The PDK used here is IHP SG13G2 with a modified .lib file: the timing, capacitance and power values were changed, while the .lef, .gds and wire RC files are unchanged. All results below are for the modified .lib, and differ from what the original PDK gives.

**src/rtl/seq_mul16.sv**
```systemverilog
// Unsigned 16x16 sequential shift-add multiplier: one partial-product step per clock,
// 16-bit carry-lookahead adder in the step, 32-bit registered product.
module seq_mul16 (
  input  logic        clk,
  input  logic        rst,
  input  logic        start,
  input  logic [15:0] A,
  input  logic [15:0] B,
  output logic [31:0] P,
  output logic        busy,
  output logic        done
);

  typedef enum logic [1:0] {
    IDLE = 2'd0,
    CALC = 2'd1,
    DONE = 2'd2
  } state_t;

  state_t      state;
  state_t      state_next;

  logic [15:0] mcand;
  logic [32:0] acc;
  logic [3:0]  cnt;

  logic [15:0] addend;
  logic [15:0] sum;
  logic        co;
  logic        carry_keep;
  logic [32:0] acc_shift;
  logic        last_step;

  // Carries c1..c4 of a 4-bit lookahead unit, fully expanded (no ripple).
  function automatic logic [4:1] lookahead4(input logic [3:0] g, input logic [3:0] p,
                                             input logic cin);
    logic [4:1] c;
    c[1] = g[0] | (p[0] & cin);
    c[2] = g[1] | (p[1] & g[0]) | (p[1] & p[0] & cin);
    c[3] = g[2] | (p[2] & g[1]) | (p[2] & p[1] & g[0]) | (p[2] & p[1] & p[0] & cin);
    c[4] = g[3] | (p[3] & g[2]) | (p[3] & p[2] & g[1]) | (p[3] & p[2] & p[1] & g[0])
         | (p[3] & p[2] & p[1] & p[0] & cin);
    return c;
  endfunction

  // Two-level CLA: four 4-bit groups, group generate/propagate fed to a second lookahead unit.
  function automatic logic [16:0] cla16(input logic [15:0] a, input logic [15:0] b);
    logic [15:0] g;
    logic [15:0] p;
    logic [3:0]  gg;
    logic [3:0]  gp;
    logic [4:1]  cb;
    logic [4:1]  ct;
    logic [3:0]  bin;
    logic [16:0] c;
    g = a & b;
    p = a ^ b;
    for (int k = 0; k < 4; k++) begin
      ct    = lookahead4(g[4*k +: 4], p[4*k +: 4], 1'b0);
      gg[k] = ct[4];
      gp[k] = &p[4*k +: 4];
    end
    cb  = lookahead4(gg, gp, 1'b0);
    bin = {cb[3:1], 1'b0};
    c   = '0;
    for (int k = 0; k < 4; k++) begin
      ct              = lookahead4(g[4*k +: 4], p[4*k +: 4], bin[k]);
      c[4*k + 1 +: 4] = ct;
    end
    return {cb[4], p ^ c[15:0]};
  endfunction

  assign addend    = acc[0] ? mcand : 16'h0000;
  assign {co, sum} = cla16(acc[31:16], addend);
  // acc[32] is always zero entering a step; the OR keeps the retained-carry bit on the add path.
  assign carry_keep = co | acc[32];
  assign acc_shift  = {1'b0, carry_keep, sum, acc[15:1]};
  assign last_step  = (cnt == 4'd15);

  // NOTE: every signal written in an always_comb gets a default first, so no path leaves it
  // unassigned and no latch is inferred.
  always_comb begin
    state_next = state;
    busy       = 1'b0;
    done       = 1'b0;
    unique case (state)
      IDLE: if (start) state_next = CALC;
      CALC: begin
        busy = 1'b1;
        if (last_step) state_next = DONE;
      end
      DONE: begin
        done       = 1'b1;
        state_next = IDLE;
      end
      default: state_next = IDLE;
    endcase
  end

  // NOTE: sequential state uses non-blocking assignments so every register samples
  // pre-edge values, independent of statement order.
  always_ff @(posedge clk or posedge rst) begin
    if (rst) begin
      state <= IDLE;
      mcand <= '0;
      acc   <= '0;
      cnt   <= '0;
      P     <= '0;
    end else begin
      state <= state_next;
      unique case (state)
        IDLE: begin
          if (start) begin
            mcand <= A;
            acc   <= {17'b0, B};
            cnt   <= '0;
          end
        end
        CALC: begin
          acc <= acc_shift;
          cnt <= cnt + 4'd1;
          if (last_step) P <= acc_shift[31:0];
        end
        default: ;
      endcase
    end
  end

endmodule

```
**config.mk**
```make
export PLATFORM = ihp-sg13g2
export DESIGN_NAME = seq_mul16
export DESIGN_NICKNAME = d
export VERILOG_FILES = /design/src/rtl/seq_mul16.sv
export SDC_FILE = /design/constraint.sdc
export NUM_CORES = 1
export LEC_CHECK = 0
export BUFFER_PORTS_ARGS = -buffer_cell sg13g2_buf_4
export CAP_MARGIN = 20
export CORE_UTILIZATION = 58
export DETAILED_ROUTE_END_ITERATION = 8
export GPL_ROUTABILITY_DRIVEN = 0
export LIB_FILES = /design/modified/sg13g2_stdcell_typ_1p20V_25C.lib
export PLACE_DENSITY = 0.85
export RECOVER_POWER = 50
export SETUP_SLACK_MARGIN = 0.2
export SYNTH_ARGS = -nofsm -noshare
export SYNTH_HDL_FRONTEND = slang
export SYNTH_SLANG_ARGS = --single-unit
```
**constraint.sdc**
```tcl
create_clock -name clk -period 3.2 [get_ports clk]
set_input_delay 0.64 -clock clk [delete_from_list [all_inputs] [get_ports clk]]
set_output_delay 0.64 -clock clk [all_outputs]
set_load 0.01 [all_outputs]
```
**ihp-sg13g2_excerpts/config.mk**
```make
# Some lines of ihp-sg13g2/config.mk
# The design's config.mk overrides what is set with ?=.
export DONT_USE_CELLS += \
sg13g2_lgcp_1 \
sg13g2_sighold \
sg13g2_slgcp_1 \
sg13g2_dfrbp_2
export CORE_MARGIN ?= 17.5
export PLACE_DENSITY ?= 0.65
export MIN_ROUTING_LAYER    ?= Metal2
export MAX_ROUTING_LAYER    ?= Metal5
```
**ihp-sg13g2_excerpts/tech.lef**
```lef
# Some lines of ihp-sg13g2/lef/sg13g2_tech.lef
LAYER Metal2
  TYPE ROUTING ;
  DIRECTION VERTICAL ;
  PITCH 0.48 ;
  WIDTH 0.20 ;
END Metal2
LAYER Metal3
  TYPE ROUTING ;
  DIRECTION HORIZONTAL ;
  PITCH 0.42 ;
  WIDTH 0.20 ;
END Metal3
LAYER Metal4
  TYPE ROUTING ;
  DIRECTION VERTICAL ;
  PITCH 0.48 ;
  WIDTH 0.20 ;
END Metal4
LAYER Metal5
  TYPE ROUTING ;
  DIRECTION HORIZONTAL ;
  PITCH 0.42 ;
  WIDTH 0.20 ;
END Metal5
# Some lines of ihp-sg13g2/lef/sg13g2_stdcell.lef
SITE CoreSite
  CLASS CORE ;
  SIZE 0.48 BY 3.78 ;
END CoreSite
```
**ihp-sg13g2_excerpts/setRC.tcl**
```tcl
# Some lines of ihp-sg13g2/setRC.tcl
# kohm/um and pF/um, for estimates until the routed wires are extracted.
set_layer_rc -layer Metal2 -resistance 2.53519E-03 -capacitance 1.69121E-04
set_layer_rc -layer Metal3 -resistance 1.54329E-03 -capacitance 1.82832E-04
set_layer_rc -layer Metal4 -resistance 6.31424E-04 -capacitance 1.66454E-04
set_layer_rc -layer Metal5 -resistance 6.84051E-04 -capacitance 8.57431E-05
set_wire_rc -signal -resistance 2.07259E-03 -capacitance 1.73072E-04
set_wire_rc -clock -resistance 2.48603E-03 -capacitance 1.44812E-04
```
**ihp-sg13g2_excerpts/modified/cells.lib**
```liberty
/* Modified .lib (not the original IHP SG13G2 values) */
/* Excerpt of the modified library that the flow read. Cells: for some kinds of gate, the type with
   the most total area after synthesis of run 1. It also covers part of the worst setup path after
   layout of run 1. Delay tables are given for some arcs of that path, cut to the rows and columns
   near its slews and loads. Of an arc's conditions, only those that set its delay on the path are
   kept. The other tables are samples, cut to their first index points. Everything else is left out.
   */
/* /design/modified/sg13g2_stdcell_typ_1p20V_25C.lib (modified) */
library (sg13g2_stdcell_typ_1p20V_25C) {
  delay_model : table_lookup;
  capacitive_load_unit (1,pf);
  leakage_power_unit : "1pW";
  time_unit : "1ns";
  voltage_unit : "1V";
  nom_voltage : 1.2;
  power_lut_template (POWER_7x7ds1) {
    variable_1 : input_transition_time;
    variable_2 : total_output_net_capacitance;
  }
  lu_table_template (TIMING_DELAY_7x7ds1) {
    variable_1 : input_net_transition;
    variable_2 : total_output_net_capacitance;
  }
  power_lut_template (passive_POWER_7x1ds1) {
    variable_1 : input_transition_time;
  }
  cell (sg13g2_a21oi_1) {
    area : 9.072;
    cell_leakage_power : 212.927;
    pin (Y) {
      direction : "output";
      function : "!((A1*A2)+B1)";
    }
    pin (A1) {
      direction : "input";
      capacitance : 0.0036167;
    }
    pin (A2) {
      direction : "input";
      capacitance : 0.00365939;
    }
    pin (B1) {
      direction : "input";
      capacitance : 0.00345395;
    }
  }
  cell (sg13g2_a221oi_1) {
    area : 14.5152;
    pin (Y) {
      direction : "output";
      function : "!((A1*A2)+(B1*B2)+C1)";
      timing () {
        related_pin : "B2";
        timing_sense : negative_unate;
        timing_type : combinational;
        when : "(A1 * !A2 * B1 * !C1)";
        cell_rise (TIMING_DELAY_7x7ds1) {
          index_1 ("0.0186, 0.0966");
          index_2 ("0.001, 0.0234");
          values ( \
            "0.128803, 0.36828", \
            "0.16352, 0.405108" \
          );
        }
      }
    }
    pin (A1) {
      direction : "input";
      capacitance : 0.00355986;
    }
    pin (A2) {
      direction : "input";
      capacitance : 0.00360296;
    }
    pin (B1) {
      direction : "input";
      capacitance : 0.00350944;
    }
    pin (B2) {
      direction : "input";
      capacitance : 0.00362471;
    }
    pin (C1) {
      direction : "input";
      capacitance : 0.00342708;
    }
  }
  cell (sg13g2_and2_1) {
    area : 9.072;
    cell_leakage_power : 258.707;
    pin (X) {
      direction : "output";
      function : "(A*B)";
      timing () {
        related_pin : "A";
        timing_sense : positive_unate;
        timing_type : combinational;
        cell_fall (TIMING_DELAY_7x7ds1) {
          index_1 ("0.174, 0.3294, 0.6408");
          index_2 ("0.001, 0.0234, 0.039");
          values ( \
            "0.116396, 0.178255, 0.215291", \
            "0.147173, 0.212875, 0.249887", \
            "0.188002, 0.261895, 0.298981" \
          );
        }
      }
    }
    pin (A) {
      direction : "input";
      capacitance : 0.0022883;
    }
    pin (B) {
      direction : "input";
      capacitance : 0.00228251;
    }
  }
  cell (sg13g2_buf_1) {
    area : 7.2576;
    cell_leakage_power : 137.896;
    pin (X) {
      direction : "output";
      function : "A";
      timing () {
        related_pin : "A";
        timing_sense : positive_unate;
        timing_type : combinational;
        cell_fall (TIMING_DELAY_7x7ds1) {
          index_1 ("0.0186, 0.0966");
          index_2 ("0.001, 0.0234, 0.039");
          values ( \
            "0.0600761, 0.122996, 0.162762", \
            "0.0974487, 0.162035, 0.201877" \
          );
        }
      }
    }
    pin (A) {
      direction : "input";
      capacitance : 0.00251236;
    }
  }
  cell (sg13g2_dfrbpq_1) {
    area : 48.9888;
    cell_leakage_power : 918.929;
    pin (Q) {
      direction : "output";
      function : "IQ";
      timing () {
        related_pin : "CLK";
        timing_sense : non_unate;
        timing_type : rising_edge;
        cell_fall (TIMING_DELAY_7x7ds1) {
          index_1 ("0.0186, 0.0966");
          index_2 ("0.001, 0.0234, 0.039");
          values ( \
            "0.186685, 0.253033, 0.294915", \
            "0.232192, 0.298692, 0.34074" \
          );
        }
      }
    }
    pin (CLK) {
      direction : "input";
      capacitance : 0.0026312;
      internal_power () {
        rise_power (passive_POWER_7x1ds1) {
          index_1 ("0.0186, 0.0966");
          values ( \
            "0.0149132, 0.0143917" \
          );
        }
      }
    }
    pin (D) {
      direction : "input";
      capacitance : 0.00134864;
    }
    pin (RESET_B) {
      direction : "input";
      capacitance : 0.00483233;
    }
    ff (IQ,IQN) {
      clear : "RESET_B'";
      clocked_on : "CLK";
      next_state : "D";
    }
  }
  cell (sg13g2_inv_1) {
    area : 5.4432;
    cell_leakage_power : 86.9444;
    pin (Y) {
      direction : "output";
      function : "!(A)";
      timing () {
        related_pin : "A";
        timing_sense : negative_unate;
        timing_type : combinational;
        cell_rise (TIMING_DELAY_7x7ds1) {
          index_1 ("0.0186, 0.0966");
          index_2 ("0.001, 0.0234");
          values ( \
            "0.0271454, 0.112064", \
            "0.0525801, 0.16814" \
          );
        }
      }
    }
    pin (A) {
      direction : "input";
      capacitance : 0.00355564;
    }
  }
  cell (sg13g2_mux2_1) {
    area : 18.144;
    cell_leakage_power : 354.728;
    pin (X) {
      direction : "output";
      function : "(!S*A0)+(S*A1)";
      timing () {
        related_pin : "S";
        timing_sense : negative_unate;
        timing_type : combinational;
        when : "(A0 * !A1)";
        cell_fall (TIMING_DELAY_7x7ds1) {
          index_1 ("0.0966, 0.174");
          index_2 ("0.001, 0.0234");
          values ( \
            "0.22531, 0.311776", \
            "0.253178, 0.33949" \
          );
        }
      }
      internal_power () {
        related_pin : "S";
        rise_power (POWER_7x7ds1) {
          index_1 ("0.0186, 0.0966, 0.174");
          index_2 ("0.001, 0.0234");
          values ( \
            "0.0120721, 0.0125783", \
            "0.0119506, 0.0124312", \
            "0.0119091, 0.0122955" \
          );
        }
      }
    }
    pin (A0) {
      direction : "input";
      capacitance : 0.00255811;
    }
    pin (A1) {
      direction : "input";
      capacitance : 0.00265384;
    }
    pin (S) {
      direction : "input";
      capacitance : 0.00464629;
    }
  }
  cell (sg13g2_nand2_1) {
    area : 7.2576;
    cell_leakage_power : 99.1196;
    pin (Y) {
      direction : "output";
      function : "!(A*B)";
      timing () {
        related_pin : "A";
        timing_sense : negative_unate;
        timing_type : combinational;
        cell_rise (TIMING_DELAY_7x7ds1) {
          index_1 ("0.0186, 0.0966");
          index_2 ("0.001, 0.0234");
          values ( \
            "0.0165841, 0.063408", \
            "0.0319051, 0.0945445" \
          );
        }
      }
    }
    pin (A) {
      direction : "input";
      capacitance : 0.00305909;
    }
    pin (B) {
      direction : "input";
      capacitance : 0.00315681;
    }
  }
  cell (sg13g2_nor2_1) {
    area : 7.2576;
    cell_leakage_power : 113.605;
    pin (Y) {
      direction : "output";
      function : "!(A+B)";
      timing () {
        related_pin : "A";
        timing_sense : negative_unate;
        timing_type : combinational;
        cell_rise (TIMING_DELAY_7x7ds1) {
          index_1 ("0.0186, 0.0966");
          index_2 ("0.001, 0.0234, 0.039");
          values ( \
            "0.0444648, 0.183292, 0.278458", \
            "0.0695472, 0.216282, 0.311768" \
          );
        }
      }
    }
    pin (A) {
      direction : "input";
      capacitance : 0.00304068;
    }
    pin (B) {
      direction : "input";
      capacitance : 0.00291906;
    }
  }
  cell (sg13g2_o21ai_1) {
    area : 9.072;
    cell_leakage_power : 163.366;
    pin (Y) {
      direction : "output";
      function : "!((A1+A2)*B1)";
      timing () {
        related_pin : "A2";
        timing_sense : negative_unate;
        timing_type : combinational;
        cell_fall (TIMING_DELAY_7x7ds1) {
          index_1 ("0.174, 0.3294");
          index_2 ("0.001, 0.0234");
          values ( \
            "0.0993581, 0.260901", \
            "0.119198, 0.322356" \
          );
        }
      }
      internal_power () {
        related_pin : "B1";
        rise_power (POWER_7x7ds1) {
          index_1 ("0.0186, 0.0966, 0.174");
          index_2 ("0.001, 0.0234");
          values ( \
            "0.00214041, 0.00278949", \
            "0.00194658, 0.00249118", \
            "0.00213398, 0.00230836" \
          );
        }
      }
    }
    pin (A1) {
      direction : "input";
      capacitance : 0.00313554;
    }
    pin (A2) {
      direction : "input";
      capacitance : 0.00310676;
    }
    pin (B1) {
      direction : "input";
      capacitance : 0.00298496;
    }
  }
  cell (sg13g2_or2_1) {
    area : 9.072;
    cell_leakage_power : 213.705;
    pin (X) {
      direction : "output";
      function : "(A+B)";
    }
    pin (A) {
      direction : "input";
      capacitance : 0.00264156;
    }
    pin (B) {
      direction : "input";
      capacitance : 0.00245792;
    }
  }
  cell (sg13g2_or3_1) {
    area : 12.7008;
    pin (X) {
      direction : "output";
      function : "(A+B+C)";
      timing () {
        related_pin : "B";
        timing_sense : positive_unate;
        timing_type : combinational;
        cell_fall (TIMING_DELAY_7x7ds1) {
          index_1 ("0.0186, 0.0966, 0.174");
          index_2 ("0.001, 0.0234, 0.039");
          values ( \
            "0.129388, 0.205125, 0.243342", \
            "0.157835, 0.233842, 0.272472", \
            "0.178941, 0.256546, 0.29543" \
          );
        }
      }
    }
    pin (A) {
      direction : "input";
      capacitance : 0.00277583;
    }
    pin (B) {
      direction : "input";
      capacitance : 0.00270456;
    }
    pin (C) {
      direction : "input";
      capacitance : 0.0025713;
    }
  }
  cell (sg13g2_xnor2_1) {
    area : 14.5152;
    cell_leakage_power : 235.668;
    pin (Y) {
      direction : "output";
      function : "!(A^B)";
      timing () {
        related_pin : "A";
        timing_sense : non_unate;
        timing_type : combinational;
        cell_rise (TIMING_DELAY_7x7ds1) {
          index_1 ("0.0186, 0.0966");
          index_2 ("0.001, 0.0234");
          values ( \
            "0.0647314, 0.221834", \
            "0.097506, 0.260114" \
          );
        }
      }
    }
    pin (A) {
      direction : "input";
      capacitance : 0.00494718;
    }
    pin (B) {
      direction : "input";
      capacitance : 0.00447771;
    }
  }
}
```
(results with the modified .lib)
The excerpt's cells in the synthesized netlist of run 1
instances and area
  cell type                      number  area of all instances (µm²)
  dfrbpq_1                       86      4213.0
  mux2_1                         33      598.8
  o21ai_1                        54      489.9
  nand2_1                        63      457.2
  a21oi_1                        34      308.4
  xnor2_1                        19      275.8
  buf_1                          33      239.5
  and2_1                         23      208.7
  nor2_1                         24      174.2
  a221oi_1                       9       130.6
  inv_1                          18      98.0
  or2_1                          8       72.6
  or3_1                          2       25.4
  types not in the excerpt (17)  95      1055.8
  all cells                      501     8347.9

Cell delays on the worst setup path of the routed design of run 1
With extracted wires. A load is pins plus wire; the timer also models wire resistance, so a delay can differ from the table's value at that load.

launch
  path type = register to register
  launch clock arrival = 0.4027 ns

arc by arc
  cell type  timing arc  edges       wire delay to the input (ns)  input transition (ns)  fanout  output load (pF)  cell delay (ns)
  dfrbpq_1   CLK->Q      rise->fall  0.0000                        0.0406                 3       0.0140            0.2381
  and2_1     B->X        fall->fall  0.0002                        0.0620                 3       0.0186            0.1326
  a221oi_1   B2->Y       fall->rise  0.0002                        0.0705                 3       0.0157            0.3094
  o21ai_1    A2->Y       rise->fall  0.0002                        0.3040                 4       0.0153            0.2409
  and2_1     A->X        fall->fall  0.0002                        0.1832                 3       0.0179            0.1649
  a221oi_1   B2->Y       fall->rise  0.0002                        0.0704                 1       0.0056            0.2016
  a221oi_1   B1->Y       rise->fall  0.0001                        0.1657                 1       0.0057            0.1446
  or3_1      B->X        fall->fall  0.0001                        0.1138                 5       0.0196            0.2257
  buf_1      A->X        fall->fall  0.0004                        0.0876                 7       0.0308            0.1761
  o21ai_1    B1->Y       fall->rise  0.0003                        0.1154                 1       0.0054            0.0969
  mux2_1     S->X        rise->fall  0.0000                        0.1386                 1       0.0050            0.2557
  nand2_1    A->Y        fall->rise  0.0000                        0.0526                 1       0.0016            0.0248

at the end point
  data arrival time = 2.6159 ns
  data required time = 3.4697 ns
  path slack = 0.8538 ns

(results with the modified .lib)
==> results.txt, run 1 <==
outcome: finished with violations
failing checks: fanout limit
Sink Count: 86
WS Path Type: register to register
row cnt: 31
worst-skew pair later-pin latency: 410 ps
pwr/cell area: 623 nW/um^2
DR WL Metal4: 580 um
Post-Place Cell Area: 9400 sq um
Vias per Instance: 6.48
I/O pin count: 69
clock tree buffer depth: 2
Synth Warn #: 1
Cells after Synth: 501
cell chain of the critical path: and2_1 > a221oi_1 > o21ai_1 > and2_1 > a221oi_1 > a221oi_1 > or3_1 > buf_1 > o21ai_1 > mux2_1 > nand2_1
Hold Worst Slack: 335 ps
# setup viols final: 0
cell family with most CP delay: compound AO/OA/AOI/OAI gates
crit path launch type: register
Yosys cell types: 30
core area: 14,000 sq um
uppermost routed layer: Metal4
crit path max-delay cell type: a221oi_1
Die Ht: 155 um
post-synthesis sequential area ratio: 50.5%
First-pass DRT Iterations: 5
Leak: 0.488 uW
ratio of cells with drive above 1 in the final layout: 13.1%
Post-CTS Setup Bufs: 0
Post-synth top cells: dfrbpq_1, nand2_1, o21ai_1, a21oi_1
Critical Path AT: 2620 ps
first-pass GRT wire length: 26,000 um
clock-pin slew on the worst setup and hold paths: 40 ps
top cell type by total area after synthesis: dfrbpq_1
Iteration-0 DRC Markers: 381
gr usage total: 9.35%
Root Driver: buf_4
Max stage delay on crit path: 310 ps
Design Area, Final: 9860 sq um
Total Power: 6140 uW
DR DRC count: 0
GR Overflow Total: 0
hpwl dp: 12,200 um
ranking of synthesized cells by area: dfrbpq_1, mux2_1, o21ai_1
Min-Delay Path Class: register to register
pin count of the biggest net entering global routing: 17
mapped cell area: 8350 sq um
Area Growth Syn to Fin: 18.1%
maximum clock rate: 0.426 GHz
Tapcells: 0
Metal3 WL: 6750 um
vias in the first global route: 4,040
Setup Skew: 8.91 ps
Max VDD drop: 0.00621 V
Max-slew headroom: 74.2%
Mapped Avg Cell Area: 16.7 sq um
cts repair resizes: 0
maxcap violations: 0
final core utilization: 70.4%
IO Port Bufs: 68
most frequent cell after synthesis: dfrbpq_1
RSZ-0062 raised after global routing: false
Most common cell on crit path: a221oi_1
Multi-input gate area: 3720 sq um
DR WL/cell: 25.9 um
fillcell total: 639
Worst setup EP type: register
ys flop type: dfrbpq_1
worst path buffer plus inverter count: 1
Die Area: 24,000 sq um
initial core utilization: 59.6%
DRT antenna net count: 0
TritonCTS clock tree: done
TNS Setup: 0 ps
largest fanout on the critical path: 7
# diodes: 0
post-synthesis register bit count: 86
Metal2 wire length: 8470 um
aggregate routed wire length: 15,800 um
initial antenna violation count: 0
Layout Nets: 636
Register Area: 4210 sq um
Final Hold Fails: 0
Final Max Slew Viols: 0
vias post-DR: 3,945
measured slew at the worst slew-check pin: 648 ps
Num CTS Buffers: 17
Die W: 155 um
pins over their fanout limit: 1
H-Tree Depth: 4
Tcrit/Tclk final: 73.3%
WP data required: 3470 ps
Syn Nets: 536
Synth top area share: 50.5%
Period minus WS final: 2350 ps
cts hold-fix bufs: 0
worst min-delay path: cells and delay by family (launching register included):
family	cells	cell delay, ps
AOI/OAI and AO/OA	1	50
DFF	1	220
and+or+nand+nor	1	30
cells by family (layout without fill, tap and decap cells):
| logic type | Yosys count | in the layout | share of synthesized area (%) |
|---|---|---|---|
| compound gates | 114 | 114 | 13.6 |
| xor+xnor | 28 | 28 | 4.87 |
| buf+inv | 57 | 165 | 5.00 |
| flops | 86 | 86 | 50.5 |
| mux | 33 | 33 | 7.17 |
| simple gates | 183 | 183 | 18.9 |
through the flow:
step                      std cells  setup slack [ps]
final                           609               854
after global routing            609               661
after CTS                       609               905
after detailed placement        582               926
after global placement          582              1040
after floorplan                 501               384
metal layers:
| layer | track usage [%] | up-vias |
|---|---|---|
| Metal5 | 0 | - |
| Metal4 | 0.0953 | 0 |
| Metal3 | 14.3 | 143 |
| Metal2 | 24.1 | 1798 |
| Metal1 | - | 2004 |
layout by cell type (no fill, tap or decap), types with 4 or more instances in the layout:
cell type	count
dfrbpq_1	86
nand2_1	63
o21ai_1	54
buf_1	54
buf_4	52
a21oi_1	34
mux2_1	33
nor2_1	24
and2_1	23
xnor2_1	19
inv_1	18
nor3_1	16
buf_8	16
nand3_1	15
dlygate4sd2_1	15
a21o_1	13
nand4_1	11
buf_2	10
xor2_1	9
a221oi_1	9
or2_1	8
nor4_1	6
nand2b_1	4
a22oi_1	4
registers in the layout, indices dropped and copies added (netlist names):
register / flops
P: 32
acc: 32
cnt: 4
mcand: 16
state: 2
worst paths after layout:
check | cells past startpoint | to | slack, ps | startpoint
min reg2reg | 2 | P[26] | 330 | P[26]
min in group asynchronous | 2 | P[4] | 830 | rst
max in group asynchronous | 5 | mcand[3] | 1490 | rst
max | 11 | P[30] | 850 | mcand[0]
max reg2reg | 11 | P[30] | 850 | mcand[0]
min | 2 | P[26] | 330 | P[26]
final cells by class:
cell class,instances,share of cell area [%]
Clock buffer,27,4.89
Inverter,18,0.994
Multi-Input combinational cell,358,37.7
Sequential cell,86,42.7
Timing Repair Buffer,120,13.7
power breakdown:
| group | switching (uW) | internal [uW] | total (uW) |
|---|---|---|---|
| Sequential | 298 | 2940 | 3240 |
| Combinational | 933 | 1060 | 2000 |
| Clock | 284 | 620 | 904 |
Power figures use the tool's default switching activity.
==> run 2, diff against run 1 <==
- ABC_AREA: not set -> 1
- CORE_UTILIZATION: 58 -> 51
- PLACE_DENSITY: 0.85 -> 0.81
- clock period: 3.2 -> 1.99 ns (I/O delays scaled with it)
(results with the modified .lib)
==> run 2 against run 1 <==
  * The run still ends with fanout limit unresolved
  * Highest routed layer is now Metal5
  * Clock power is 59% higher
  * Maximum frequency is 35% higher
  * Critical endpoint is now acc[31]
  * Sequential power is 57% higher
==> results.txt, run 2 <==
outcome: finished with violations
failing checks: fanout limit
ys flop type: dfrbpq_1
mapped cell area: 7620 sq um (-8.8%)
Max-slew headroom: 88.3% (+14 points)
Root Driver: buf_4
cts hold-fix bufs: 0 (unchanged)
worst-skew pair later-pin latency: 410 ps (about the same)
pins over their fanout limit: 1 (unchanged)
GR Overflow Total: 0 (unchanged)
Mapped Avg Cell Area: 15.6 sq um (-6.2%)
Yosys cell types: 28 (-6.7%)
cell family with most CP delay: simple AND/OR/NAND/NOR gates
Post-synth top cells: nand2_1, dfrbpq_1, inv_1, o21ai_1, nand3_1
Max VDD drop: 0.0239 V (+280%)
vias in the first global route: 3,653 (-9.6%)
Num CTS Buffers: 17 (unchanged)
IO Port Bufs: 68 (unchanged)
fillcell total: 693 (+8.5%)
DR WL/cell: 23.1 um (-11%)
Synth Warn #: 1 (unchanged)
largest registers: P: 32 flops, acc: 32 flops, mcand: 16 flops
Layout Nets: 657 (+3.3%)
Metal3 WL: 5990 um (-11%)
Critical Path AT: 2010 ps (-610 ps)
Setup Skew: 11.7 ps (+2.77 ps)
Vias per Instance: 5.87 (-9.4%)
critical hold path startpoint: A[10]
most frequent cell after synthesis: nand2_1
final worst slack: 248 ps (-606 ps)
Iteration-0 DRC Markers: 206 (-46%)
first-pass GRT wire length: 22,800 um (-12%)
DRT antenna net count: 0 (unchanged)
First-pass DRT Iterations: 4 (-1)
leading cell type in the layout, fill and taps excluded: nand2_1
Period minus WS final: 1740 ps (-604 ps)
DR WL Metal4: 510 um (-12%)
Register Area: 4210 sq um (about the same)
Max stage delay on crit path: 270 ps (-40 ps)
TritonCTS clock tree: done
Tapcells: 0 (unchanged)
hpwl dp: 11,200 um (-8.3%)
Sink Count: 86 (unchanged)
vias post-DR: 3,697 (-6.3%)
ratio of cells with drive above 1 in the final layout: 18.6% (+5.4 points)
worst path buffer plus inverter count: 1 (unchanged)
pin count of the biggest net entering global routing: 17 (unchanged)
pwr/cell area: 1030 nW/um^2 (+66%)
RSZ-0062 raised after global routing: true
Area Growth Syn to Fin: 23.6%
Crit Reg-Reg Startpoint: acc[0]
# setup viols final: 0 (unchanged)
Metal2 wire length: 8040 um (-5.0%)
Syn Nets: 522 (-2.6%)
core area: 14,300 sq um (+2.0%)
measured slew at the worst slew-check pin: 293 ps (-355 ps)
top cell type by total area after synthesis: dfrbpq_1
Final Max Slew Viols: 0 (unchanged)
Cells after Synth: 487 (-2.8%)
Worst setup EP type: register
crit path max-delay cell type: dfrbpq_2
maximum clock rate: 0.574 GHz (+35%)
most frequent cells in the layout: nand2_1, dfrbpq_1, inv_1
gr usage total: 7.96% (-1.4 points)
ranking of synthesized cells by area: dfrbpq_1, nand2_1, o21ai_1
Hold Worst Slack: 170 ps (-164 ps)
clock tree buffer depth: 2 (unchanged)
post-synthesis sequential area ratio: 55.3% (+4.9 points)
crit path launch type: register
aggregate routed wire length: 14,600 um (-7.8%)
maxcap violations: 0 (unchanged)
Min-Delay Path Class: input port to register
Tcrit/Tclk final: 87.5% (+14 points)
row cnt: 31 (unchanged)
Most common cell on crit path: nand2_2
WP data required: 2260 ps (-1210 ps)
Final Hold Fails: 0 (unchanged)
H-Tree Depth: 4 (unchanged)
Multi-input gate area: 2770 sq um (-25%)
DR DRC count: 0 (unchanged)
Leak: 0.549 uW (+12%)
Die Ht: 157 um (+1.4%)
post-synthesis register bit count: 86 (unchanged)
clock-pin slew on the worst setup and hold paths: 40 ps (about the same)
initial core utilization: 53.3% (-6.3 points)
WS Path Type: register to register
Die W: 157 um (+1.4%)
Synth top area share: 55.3% (+4.9 points)
initial antenna violation count: 0 (unchanged)
I/O pin count: 69 (unchanged)
worst slack, placed: 159 ps (-767 ps)
# diodes: 0 (unchanged)
Die Area: 24,700 sq um (+2.9%)
TNS Setup: 0 ps (unchanged)
largest fanout on the critical path: 5 (-2)
Worst Setup SP: acc[0]
-- run 2: cell count changes after synthesis, sizes merged, moves of 22 or more --
cell   delta
o21ai    +22
inv      +63
and2     -22
a21oi    -32
nand3    +23
nand2    +61
mux2     -23
-- run 2: final timing paths --
kind	end	slack [ps]	cells past startpoint
worst max-delay path	acc[31]	250	27
worst min-delay path	mcand[10]	170	3
worst max register to register	acc[31]	250	27
worst min register to register	acc[29]	320	2
max in group asynchronous	cnt[1]	820	4
min in group asynchronous	acc[5]	540	2
-- run 2: cell type report --
type	count	area share, %
clock buffers	27	5.13
repair buffers	136	15.8
multi-input cells	300	29.5
flip-flops and latches	86	44.8
inverters	81	4.82
-- run 2: worst register-to-register path, stage delays in order, from the launching register on --
cell	delay, ps
dfrbpq_2	270
buf_8	110
nand2_2	40
nor2b_2	80
nand3_1	100
nand2_1	50
nand2_2	50
nand2_2	30
nand2_2	50
nand2_2	30
nand2_2	50
nand2_2	30
nand2_2	50
nand2_2	30
nand2_2	40
nand2_2	30
nand2_2	60
nand2_2	30
nand2_2	40
nand3_1	40
nand3_1	70
nand2_2	40
nand4_1	120
nand2_1	70
nand2_2	40
nand2b_2	30
nand2_2	30
nand2_2	20
-- run 2: cells by family after synthesis --
group,count (synthesis),share of synthesized area [%]
xor+xnor,4,0.763
flops,86,55.3
compound gates,102,13.0
simple gates,184,19.9
mux,10,2.38
buf+inv,101,8.67
-- run 2: timing repair --
action / in CTS / in global routing
setup endpoints to repair: 14 / 23
endpoints found under the hold margin: 0 / 0
pin swaps: 0 / 7
resized for setup: 2 / 11
setup buffers: 0 / 16
-- run 2: metal layers --
metal / share of wire (%) / up-vias / track usage (%)
Metal1: - / 1919 / -
Metal2: 55 / 1672 / 20.5
Metal3: 41 / 102 / 12.1
Metal4: 3.5 / 4 / 0.110
Metal5: 0.16 / - / 0
-- run 2: stage by stage --
step | cell area, sq um | std cells | utilization (%) | power (uW)
final | 9410 | 630 | 65.9 | 9700
after global routing | 9410 | 630 | 65.9 | 10200
after CTS | 9280 | 614 | 64.9 | 9670
after detailed placement | 8780 | 587 | 61.4 | 8190
after global placement | 8780 | 587 | 61.4 | 8050
after floorplan | 7620 | 487 | - | 7140
-- run 2: where the power goes --
group,internal [uW],switching (uW)
registers,4790,286
clock network,997,445
logic,1560,1610
total,7360,2340
